**config.mk**
```make
export PLATFORM = asap7
export DESIGN_NAME = pdm_cic_decimator
export DESIGN_NICKNAME = d
export VERILOG_FILES = /design/src/rtl/pdm_cic_decimator.sv
export SDC_FILE = /design/constraint.sdc
export NUM_CORES = 1
export LEC_CHECK = 0
export BUFFER_PORTS_ARGS = -buffer_cell BUFx2_ASAP7_75t_R
export CAP_MARGIN = 20
export CORE_UTILIZATION = 65
export CORNER = BC
export DETAILED_ROUTE_END_ITERATION = 8
export GPL_ROUTABILITY_DRIVEN = 0
export GPL_TIMING_DRIVEN = 1
export PLACE_DENSITY = 0.94
export SYNTH_ARGS = -nofsm -noshare
export SYNTH_HDL_FRONTEND = slang
export SYNTH_SLANG_ARGS = --single-unit
```
**constraint.sdc**
```tcl
# times in ps, capacitances in fF
create_clock -name clk -period 670 [get_ports clk]
set_input_delay 33.5 -clock clk [delete_from_list [all_inputs] [get_ports clk]]
set_output_delay 33.5 -clock clk [all_outputs]
set_load 10 [all_outputs]
```
**src/rtl/pdm_cic_decimator.sv**
```systemverilog
// rtl/pdm_cic_decimator.sv - third-order CIC decimator, 1-bit PDM to signed OUT_W-bit PCM at clk/DECIM
// Optional macro PDM_SYNC_EN inserts a 2-flop synchronizer on pdm (adds 2 clks of latency).
module pdm_cic_decimator #(
  parameter int DECIM = 1024,
  parameter int OUT_W = 16
) (
  input  logic                    clk,
  input  logic                    rst_n,
  input  logic                    en,
  input  logic                    pdm,
  output logic signed [OUT_W-1:0] smp,
  output logic                    smp_vld,
  output logic                    sat,
  output logic                    settled
);
  localparam int L     = $clog2(DECIM);
  localparam int ACC_W = 3*L + 2;
  localparam int SHIFT = 3*L + 1 - OUT_W;
  localparam logic [L-1:0] CNT_MAX = L'(DECIM - 1);
  localparam logic signed [ACC_W-1:0] MAX_POS = ACC_W'((64'sd1 <<< (OUT_W-1)) - 64'sd1);

  logic pdm_bit;

`ifdef PDM_SYNC_EN
  logic [1:0] sync_q, sync_d;

  always_comb begin
    sync_d = {sync_q[0], pdm};
  end

  always_ff @(posedge clk or negedge rst_n) begin
    if (!rst_n) sync_q <= '0;
    else        sync_q <= sync_d;
  end

  assign pdm_bit = sync_q[1];
`else
  assign pdm_bit = pdm;
`endif

  logic signed [ACC_W-1:0] x_in;
  logic signed [ACC_W-1:0] i1_q, i1_d, i2_q, i2_d, i3_q, i3_d;
  logic signed [ACC_W-1:0] d_q, d_d, dly1_q, dly1_d;
  logic signed [ACC_W-1:0] c1_q, c1_d, dly2_q, dly2_d;
  logic signed [ACC_W-1:0] c2_q, c2_d, dly3_q, dly3_d;
  logic signed [ACC_W-1:0] c3_q, c3_d;
  logic signed [ACC_W-1:0] shifted;
  logic [L-1:0]            cnt_q, cnt_d;
  logic [3:0]              stg_q, stg_d;
  logic signed [OUT_W-1:0] smp_q, smp_d;
  logic                    smp_vld_q, smp_vld_d;
  logic                    sat_q, sat_d;
  logic [1:0]              pcnt_q, pcnt_d;
  logic                    settled_q, settled_d;
  logic                    clip;

  assign x_in    = pdm_bit ? ACC_W'(1) : '1;
  assign shifted = c3_q >>> SHIFT;
  assign clip    = shifted > MAX_POS;

  // stg_q[k] marks which comb stage holds the frame in flight; everything freezes with en=0
  always_comb begin
    i1_d      = i1_q;
    i2_d      = i2_q;
    i3_d      = i3_q;
    cnt_d     = cnt_q;
    d_d       = d_q;
    dly1_d    = dly1_q;
    c1_d      = c1_q;
    dly2_d    = dly2_q;
    c2_d      = c2_q;
    dly3_d    = dly3_q;
    c3_d      = c3_q;
    stg_d     = stg_q;
    smp_d     = smp_q;
    smp_vld_d = 1'b0;
    sat_d     = 1'b0;
    pcnt_d    = pcnt_q;
    settled_d = settled_q;
    if (en) begin
      i1_d  = i1_q + x_in;
      i2_d  = i2_q + i1_q;
      i3_d  = i3_q + i2_q;
      cnt_d = cnt_q + L'(1);
      stg_d = {stg_q[2:0], 1'b0};
      if (stg_q[0]) begin
        c1_d   = d_q - dly1_q;
        dly1_d = d_q;
      end
      if (stg_q[1]) begin
        c2_d   = c1_q - dly2_q;
        dly2_d = c1_q;
      end
      if (stg_q[2]) begin
        c3_d   = c2_q - dly3_q;
        dly3_d = c2_q;
      end
      if (stg_q[3]) begin
        smp_d     = clip ? MAX_POS[OUT_W-1:0] : shifted[OUT_W-1:0];
        sat_d     = clip;
        smp_vld_d = 1'b1;
        if (!settled_q) begin
          if (pcnt_q == 2'd2) settled_d = 1'b1;
          else                pcnt_d    = pcnt_q + 2'd1;
        end
      end
      if (cnt_q == CNT_MAX) begin
        d_d      = i3_q;
        stg_d[0] = 1'b1;
      end
    end
  end

  always_ff @(posedge clk or negedge rst_n) begin
    if (!rst_n) begin
      i1_q      <= '0;
      i2_q      <= '0;
      i3_q      <= '0;
      cnt_q     <= '0;
      d_q       <= '0;
      dly1_q    <= '0;
      c1_q      <= '0;
      dly2_q    <= '0;
      c2_q      <= '0;
      dly3_q    <= '0;
      c3_q      <= '0;
      stg_q     <= '0;
      smp_q     <= '0;
      smp_vld_q <= 1'b0;
      sat_q     <= 1'b0;
      pcnt_q    <= '0;
      settled_q <= 1'b0;
    end else begin
      i1_q      <= i1_d;
      i2_q      <= i2_d;
      i3_q      <= i3_d;
      cnt_q     <= cnt_d;
      d_q       <= d_d;
      dly1_q    <= dly1_d;
      c1_q      <= c1_d;
      dly2_q    <= dly2_d;
      c2_q      <= c2_d;
      dly3_q    <= dly3_d;
      c3_q      <= c3_d;
      stg_q     <= stg_d;
      smp_q     <= smp_d;
      smp_vld_q <= smp_vld_d;
      sat_q     <= sat_d;
      pcnt_q    <= pcnt_d;
      settled_q <= settled_d;
    end
  end

  assign smp     = smp_q;
  assign smp_vld = smp_vld_q;
  assign sat     = sat_q;
  assign settled = settled_q;

endmodule

```
==> results of run 1 <==
power breakdown:
group | internal [µW] | switching (µW) | leakage [µW] | total (µW)
Sequential | 1170 | 559 | 0.0406 | 1730
Clock | 300 | 263 | 0.00724 | 563
Combinational | 2360 | 1940 | 0.213 | 4300
Total | 3830 | 2760 | 0.261 | 6590
cell families after synthesis:
| family | after synthesis | share of synthesized area (%) |
|---|---|---|
| compound gates | 868 | 24.4 |
| xor+xnor | 348 | 13.6 |
| fa+ha+maj | 70 | 2.32 |
| buf+inv | 352 | 4.87 |
| flops | 340 | 31.3 |
| other cells | 1 | 0.0106 |
| simple gates | 1058 | 23.4 |
repair_timing:
item	CTS	global route
hold buffers	3	2
endpoints found under the hold margin	34	10
setup buffers	0	0
routing by layer:
metal | routed length [µm] | vias up | global-route usage [%] | share of wire [%]
M4 | 571 | 190 | 1.08 | 7.5
M6 | 1 | 4 | 0 | 0.013
M3 | 4410 | 1762 | 29.8 | 58
M1 | - | 10700 | - | -
M7 | 9 | - | 0.137 | 0.12
M5 | 280 | 4 | 3.02 | 3.7
M2 | 2380 | 15900 | 25.0 | 31
state kept, by name, summed over array words and instances, names as in the netlist, 2 cells and up:
| signal | count |
|---|---|
| i2_q | 32 |
| c3_q | 17 |
| dly2_q | 32 |
| i1_q | 32 |
| d_q | 32 |
| cnt_q | 10 |
| stg_q | 4 |
| i3_q | 32 |
| dly1_q | 32 |
| dly3_q | 32 |
| pcnt_q | 2 |
| c1_q | 32 |
| c2_q | 32 |
| smp | 16 |
cells in the mapped netlist (9+ instances only):
library cell	count
AOI211x1	20
AND4x1	81
AO31x2	12
XOR2x2	97
DFFASRHQNx1	340
AND2x2	290
AOI22x1	27
XNOR2x2	251
MAJx2	65
OA211x2	88
OR4x1	27
AO221x1	37
OA31x2	10
AND3x1	112
NAND2x1	241
OR3x1	87
AO32x1	24
OR2x2	101
AO21x1	228
NAND3x1	17
AOI21x1	47
OA21x2	227
AOI221x1	13
AO22x1	24
OAI21x1	76
OAI22x1	9
INVx1	201
BUFx3	9
BUFx2	139
AO211x2	9
NOR2x1	78
final timing paths:
check,start,endpoint,slack [ps],cells after the start
max,pdm,i1_q[30]$_DFFE_PN0P_,269,10
min,rst_n,i3_q[0]$_DFFE_PN0P_,12,5
max reg2reg,cnt_q[0]$_DFFE_PN0P_,d_q[27]$_DFFE_PN0P_,333,6
min reg2reg,smp[10]$_DFFE_PN0P_,smp[10]$_DFFE_PN0P_,38,1
max in group asynchronous,rst_n,d_q[14]$_DFFE_PN0P_,480,7
min in group clk,en,dly2_q[31]$_DFFE_PN0P_,27,3
worst max-delay path, stage by stage:
cell and delay [ps]:
BUFx2 46, INVx1 116, BUFx3 55, OR3x1 35, OR3x1 24, NAND2x1 12
AND5x1 34, AND2x2 17, OA21x2 17, XNOR2x2 21
per-stage QoR:
step | power [µW] | utilization, % | instance area, µm²
after global routing | 6770 | 69.4 | 433
final | 6590 | 69.4 | 433
after global placement | 5940 | 68.1 | 425
after CTS | 6560 | 69.3 | 432
after floorplan | 5640 | - | 426
after detailed placement | 5990 | 68.1 | 425
area by class of cell:
type,instances,area (µm²)
multi-input combinational,2344,263
clock inverter,4,0.321
tap,231,6.74
fill,2827,191
sequential,340,129
timing repair buffer,38,3.44
clock buffer,27,7.13
tie,340,14.9
inverter,202,8.85
==> impl_metrics.yaml, run 1 <==
placed_design:
  dpl_worst_slack_ps: 219
  dp_hpwl_um: 5890
  port_buffers: 22
  place_inst: 3489
synth:
  syn_inst: 3037
  synth_seq_cells: 340
  yosysUniqueCellTypes: 44
  netlist.top_cell.by_area: "DFFASRHQNx1"
  synth_area_um2: 411
  yosys-top-cells-area: "DFFASRHQNx1 (31%), XNOR2x2 (9.8%), AND2x2 (6.2%), OA21x2 (5.6%), NAND2x1 (5.1%)"
  synth_top_flop_cell: "DFFASRHQNx1"
  ys_async_sr_fraction_pct: 100
  yosys_warnings: 1
  yosysTopAreaCellShare_pct: 31.3
  syn_area_per_cell_um2: 0.135
  yosysSeqAreaShare_pct: 31.3
layout:
  layout_common_cells: "DFFASRHQNx1 (340), TIEHIx1 (340), AND2x2 (290)"
  layout-drive-gt1-share_pct: 37.7
  finalNetCount: 3294
  n_antenna_cell: 0
  final_cells: 3526
  area_growth_pct: 5.21
drt:
  drt_wl_total_um: 7660
  routedWlPerCell_um: 2.17
  ant_nets: 0
  dr.pass1.iters: 4
  vias_per_cell: 8.09
  vias: 28500
  drtIter0Drc: 689
  drc: 0
timing:
  setup_violations: 0
  finalSetupTns_ps: 0
  slew_viol_final: 0
  tightest_slew_ps: 193
  setup_ws_ps: 269
  post-route-period-util_pct: 59.9
  slew_headroom_pct: 39.6
  final_hold_viol_count: 0
  fmax_mhz: 2490
  whs_ps: 11.8
  rsz0062_at_grt: "false"
  finClkSkew_ps: 7.56
  min_period_ps: 401
floorplan:
  fp.dieW_um: 27.2
  core_um2: 624
  die_area_um2: 737
  initial_core_util_pct: 65.9
  fp-row-count: 92
  io_pins: 23
  die_y_um: 27.2
global_route:
  grtUsageTotal_pct: 12.3
  grt_first_pass_wirelength_um: 12300
  grt_max_degree: 122
  grt_pass1_vias: 25700
  grt.overflow.total: 0
clock_network:
  cts.sinks: 340
  cts.path.max_buffers: 3
  insertion_delay_ps: 71
  ctsHtreeMaxLevel: 1
  numCtsBuffers: 19
  clk_pin_slew_worst_paths_ps: 13
  tritoncts: "done"
  cts-root-buf: "BUFx8"
  postCtsResizedCells: 0
power_and_ir_drop:
  p_leak_uw: 0.261
  pwr_density_cell_mw_per_mm2: 15200
  irDropWorstVdd_uv: 4870
worst_setup_path:
  path_max_fanout: 48
  path_class: "in -> reg"
  cp-start-kind: "input port"
  end_kind: "flop"
  cp_data_arrival_time_ps: 454
  required_ps: 723
flow_run:
  drv_cap: 0
status:
  status: "finished clean"
min_path:
  hp-class: "in -> async"
(Power assumes the default switching activity.)
==> inputs of run 2 (changes only) <==
--- a/config.mk
+++ b/config.mk
@@ -5,6 +5,7 @@
 export SDC_FILE = /design/constraint.sdc
 export NUM_CORES = 1
 export LEC_CHECK = 0
+export ABC_AREA = 1
 export BUFFER_PORTS_ARGS = -buffer_cell BUFx2_ASAP7_75t_R
 export CAP_MARGIN = 20
 export CORE_UTILIZATION = 65
==> constraint.sdc (replaced) <==
# times in ps, capacitances in fF
create_clock -name clk -period 410 [get_ports clk]
set_input_delay 20.5 -clock clk [delete_from_list [all_inputs] [get_ports clk]]
set_output_delay 20.5 -clock clk [all_outputs]
set_load 10 [all_outputs]
==> impl_metrics.yaml, run 2 <==
status:
  status: "complete, but fails checks"
  violations: "hold timing"
synth:
  yosysMostFrequentCell: "NOR2x1"
  synth_common_cells: "NOR2x1 (673), INVx1 (602), NAND2x1 (556)"
  ys_async_sr_fraction_pct: 100
  syn_inst: 4094
  yosysUniqueCellTypes: 39
  yosysSeqAreaShare_pct: 26.2
  yosys_warnings: 1
  yosys-top-cells-area: "DFFASRHQNx1 (26%), NOR2x1 (12%), OAI21x1 (10%), NAND2x1 (9.9%), AOI21x1 (9.5%)"
  synth_seq_cells: 340
  synth_top_flop_cell: "DFFASRHQNx1"
  syn_area_per_cell_um2: 0.120
  netlist.top_cell.by_area: "DFFASRHQNx1"
  yosysTopAreaCellShare_pct: 26.2
  synth_area_um2: 492
drt:
  drc: 0
  vias_per_cell: 7.28
  ant_nets: 0
  vias: 33400
  dr.pass1.iters: 4
  routedWlPerCell_um: 2.09
  drt_wl_total_um: 9570
  drtIter0Drc: 544
timing:
  tightest_slew_ps: 306
  slew_headroom_pct: 4.27
  setup_ws_ps: 131
  finClkSkew_ps: 9.98
  final_hold_viol_count: 4
  setup_violations: 0
  fmax_mhz: 3590
  finalSetupTns_ps: 0
  slew_viol_final: 0
  whs_ps: -2.18
  rsz0062_at_grt: "false"
  min_period_ps: 279
  post-route-period-util_pct: 68.0
placed_design:
  place_area_um2: 503
  dp_hpwl_um: 7800
  dpl_worst_slack_ps: 127
  port_buffers: 22
clock_network:
  insertion_delay_ps: 76
  cts.path.max_buffers: 3
  cts_setup_buffers: 0
  cts.sinks: 340
  clk_pin_slew_worst_paths_ps: 21
  numCtsBuffers: 20
  tritoncts: "done"
  ctsHtreeMaxLevel: 1
  cts-root-buf: "BUFx8"
min_path:
  hp-class: "in -> async"
layout:
  final_common_cell: "NOR2x1"
  layout-drive-gt1-share_pct: 15.1
  layout_common_cells: "NOR2x1 (670), INVx1 (602), NAND2x1 (556)"
  design_area_um2: 512
  finalNetCount: 4326
  n_antenna_cell: 0
  fillCellCount: 3575
  area_growth_pct: 4.19
power_and_ir_drop:
  irDropWorstVdd_uv: 19600
  p_leak_uw: 0.271
  pwr_density_cell_mw_per_mm2: 23900
global_route:
  grt.overflow.total: 0
  m3_usage_pct: 30.2
  globalRoutem4Util_pct: 1.80
  grt.m2_usage_pct: 30.4
  grt_max_degree: 102
  grt-busiest-layer: "M2"
  grtUsageTotal_pct: 13.3
  grt_pass1_vias: 30400
  grt_first_pass_wirelength_um: 15300
floorplan:
  io_pins: 23
  fp-row-count: 101
  fp.dieW_um: 29.5
  core_um2: 748
  die_y_um: 29.5
  die_area_um2: 871
  initial_core_util_pct: 65.7
flow_run:
  drv_cap: 0
worst_setup_path:
  cp_data_arrival_time_ps: 335
  required_ps: 466
  end_kind: "flop"
  path_max_fanout: 33
  cp-start-kind: "flop"
  path_class: "reg -> reg"
## run 2: worst paths after layout
kind | from | to | slack, ps | depth (start not counted)
max in group asynchronous | rst_n | dly3_q[16]$_DFFE_PN0P_ | 331 | 5
min in group clk | en | dly3_q[31]$_DFFE_PN0P_ | 8 | 5
min | rst_n | d_q[6]$_DFFE_PN0P_ | -2 | 5
max | cnt_q[0]$_DFFE_PN0P_ | d_q[31]$_DFFE_PN0P_ | 131 | 13
max reg2reg | cnt_q[0]$_DFFE_PN0P_ | d_q[31]$_DFFE_PN0P_ | 131 | 13
min reg2reg | c3_q[20]$_DFFE_PN0P_ | smp[5]$_DFFE_PN0P_ | 34 | 1
## run 2: final cells by class
class                   count  area [µm²]  share of cell area, %
clock inverters            11        2.33                  0.455
tie cells                 340        14.9                   2.90
repair buffers             50        4.71                  0.919
multi-input cells        2948         320                   62.5
inverters                 617        27.2                   5.31
clock buffers              24        6.79                   1.33
well taps                 253        7.38                   1.44
flip-flops and latches    340         129                   25.2
## run 2: repair_timing
item	CTS	global route
hold buffers	8	0
resized for setup	0	0
hold endpoints to repair	106	0
## run 2: kinds of logic (layout without fill, tap and decap cells)
kind of cell | count (synthesis) | in the layout | synth area share (%)
simple gates | 1377 | 1377 | 25.5
compound gates | 1162 | 1162 | 26.2
buf+inv | 805 | 702 | 8.71
xor+xnor | 393 | 393 | 12.8
flops | 340 | 340 | 26.2
fa+ha+maj | 16 | 16 | 0.501
other cells | 1 | 340 | 0.00889
## run 2: per-layer routing
metal / part of all wire, % / routed length, µm
M7: 0 / 0
M4: 11 / 1010
M6: 0 / 0
M3: 55 / 5220
M2: 33 / 3160
M5: 1.9 / 179
## run 2: critical path, cell delays in order, from the launching register on
cell	delay [ps]
DFFASRHQNx1	51
INVx1	20
NAND2x2	18
NOR2x2	14
NAND2x2	13
NOR2x2	11
NAND2x2	13
NOR2x2	11
NAND2x2	13
NOR2x2	12
NAND2x2	10
BUFx6f	24
OAI21x1	16
OAI21x1	8
## run 2: power by group
group          switching [µW]  internal [µW]
Sequential                906           1770
Clock                     504            495
Combinational            4930           3660
## run 2: through the flow
stage          std cells  hold WS, ps  power (µW)  utilization (%)
6_report            4583        -2.18       12300             68.5
3_5_place_dp        4540         30.0       11200             67.2
2_1_floorplan       4433         3.60       10500                -
4_1_cts             4583         2.40       12200             68.5
5_1_grt             4583         2.36       12700             68.5
3_3_place_gp        4540         30.6       11100             67.2
==> inputs of run 3 (changes only) <==
--- a/config.mk
+++ b/config.mk
@@ -8,12 +8,12 @@
 export ABC_AREA = 1
 export BUFFER_PORTS_ARGS = -buffer_cell BUFx2_ASAP7_75t_R
 export CAP_MARGIN = 20
-export CORE_UTILIZATION = 65
+export CORE_UTILIZATION = 59
 export CORNER = BC
 export DETAILED_ROUTE_END_ITERATION = 8
 export GPL_ROUTABILITY_DRIVEN = 0
 export GPL_TIMING_DRIVEN = 1
-export PLACE_DENSITY = 0.94
+export PLACE_DENSITY = 0.9
 export SYNTH_ARGS = -nofsm -noshare
 export SYNTH_HDL_FRONTEND = slang
 export SYNTH_SLANG_ARGS = --single-unit
==> constraint.sdc (replaced) <==
# times in ps, capacitances in fF
create_clock -name clk -period 230 [get_ports clk]
set_input_delay 11.5 -clock clk [delete_from_list [all_inputs] [get_ports clk]]
set_output_delay 11.5 -clock clk [all_outputs]
set_load 10 [all_outputs]
==> impl_metrics.yaml, run 3 (synthesized netlist as in run 2, its figures left out) <==
status:
  status: "complete, but fails checks"
  violations: "setup timing"
layout:
  final_cells: 5114
  finalNetCount: 4842
  layout_common_cells: "NOR2x1 (640), INVx1 (577), NAND2x1 (514)"
  n_antenna_cell: 0
  layout-drive-gt1-share_pct: 26.2
  area_growth_pct: 14.9
  final_common_cell: "NOR2x1"
timing:
  setup_ws_ps: -8.72
  whs_ps: 5.86
  tightest_slew_ps: 314
  final_hold_viol_count: 0
  rsz0062_at_grt: "true"
  finalSetupTns_ps: -180
  fmax_mhz: 4190
  post-route-period-util_pct: 104
  setup_violations: 56
  finClkSkew_ps: 8.33
  slew_headroom_pct: 1.82
  slew_viol_final: 0
  min_period_ps: 239
worst_setup_path:
  cp-start-kind: "flop"
  path_max_fanout: 9
  slowest_delay_ps: 43
  crit_slowest_cell: "DFFASRHQNx1"
  end_kind: "flop"
  cp-startpoint: "cnt_q[0]$_DFFE_PN0P_"
  cp_data_arrival_time_ps: 293
  path_class: "reg -> reg"
  required_ps: 285
  cp_common_cell: "NAND2x2"
  rr_startpoint: "cnt_q[0]$_DFFE_PN0P_"
  worstPathCellList: "INVx1 -> NAND2x2 -> NOR2x2 -> NAND2x2 -> NOR2x2 -> NAND2x2 -> NOR2x2 -> NAND2x2 -> NOR2x2 -> NAND2x2 -> BUFx12f -> OAI21x1 -> OAI21x1"
power_and_ir_drop:
  p_total_uw: 24800
  pwr_density_cell_mw_per_mm2: 43900
  p_leak_uw: 0.321
  irDropWorstVdd_uv: 15600
clock_network:
  insertion_delay_ps: 75
  ctsHtreeMaxLevel: 1
  cts.sinks: 340
  numCtsBuffers: 21
  cts.path.max_buffers: 3
  clk_pin_slew_worst_paths_ps: 15
  tritoncts: "done"
  cts-root-buf: "BUFx8"
floorplan:
  fp-row-count: 106
  initial_core_util_pct: 59.6
  fp.dieW_um: 30.9
  core_um2: 825
  die_area_um2: 953
  die_y_um: 30.9
  io_pins: 23
flow_run:
  drv_cap: 0
global_route:
  grt_max_degree: 92
  grt.overflow.total: 0
  grtUsageTotal_pct: 12.9
  grt_pass1_vias: 32800
  grt_first_pass_wirelength_um: 16300
min_path:
  hp-class: "in -> reg"
  hp-start: "en"
placed_design:
  dpl_worst_slack_ps: -6.19
  place_inst: 4905
  dp_hpwl_um: 8510
  port_buffers: 22
drt:
  vias: 36500
  drtIter0Drc: 662
  vias_per_cell: 7.13
  routedWlPerCell_um: 2.13
  drt_wl_total_um: 10900
  ant_nets: 0
  dr.pass1.iters: 4
  drc: 0
==> run 3: changes by cell type in the layout (fill, tap and decap cells not counted), sizes merged <==
| cell | delta |
|---|---|
| BUF | +512 |
| INV | +9 |
| CKINVDC | -3 |
==> run 3: layout make-up <==
class	instances	area [µm²]
clock buffers	21	6.30
clock inverters	17	2.20
fillers	3304	260
inverters	617	27.6
multi-input cells	2948	325
flip-flops and latches	340	129
well taps	266	7.76
tie cells	340	14.9
repair buffers	565	52.8
==> run 3: report_power, final <==
group | switching (µW) | total, µW | internal, µW
sequential | 868 | 4020 | 3150
combinational | 10500 | 19000 | 8450
clock | 925 | 1760 | 839
==> run 3: worst paths after layout <==
path | endpoint | slack (ps) | cells after the start
setup / recovery | d_q[28]$_DFFE_PN0P_ | -9 | 13
hold / removal | i3_q[31]$_DFFE_PN0P_ | 6 | 5
setup reg to reg | d_q[28]$_DFFE_PN0P_ | -9 | 13
hold reg to reg | smp[6]$_DFFE_PN0P_ | 35 | 1
max in group asynchronous | i1_q[23]$_DFFE_PN0P_ | 82 | 7
min in group asynchronous | c1_q[6]$_DFFE_PN0P_ | 8 | 6
==> run 3: what timing repair did <==
item	CTS	global route
endpoints found under the hold margin	367	0
hold buffers	8	0
setup buffers	41	120
gates cloned	0	2
gates resized for setup	10	102
setup endpoints to repair	57	128
pin swaps	16	210
==> run 3: per-layer routing <==
metal	track usage (%)	wire (µm)	vias up
M7	0	0	-
M6	0	0	0
M5	2.42	325	0
M4	1.39	1140	229
M3	30.1	6120	2393
M2	28.3	3310	20000
M1	-	-	13900
==> run 3: worst max-delay path: cells and delay by family (launching register included) <==
| kind | cells | cell delay, ps |
|---|---|---|
| buf+inv | 2 | 31 |
| flops | 1 | 43 |
| simple gates | 9 | 116 |
| compound gates | 2 | 19 |
==> run 3: metrics by stage <==
stage	utilization, %	area (µm²)
detailed placement	64.9	536
CTS	66.6	550
global route	68.5	565
floorplan	-	507
finish	68.5	565
global placement	64.9	536
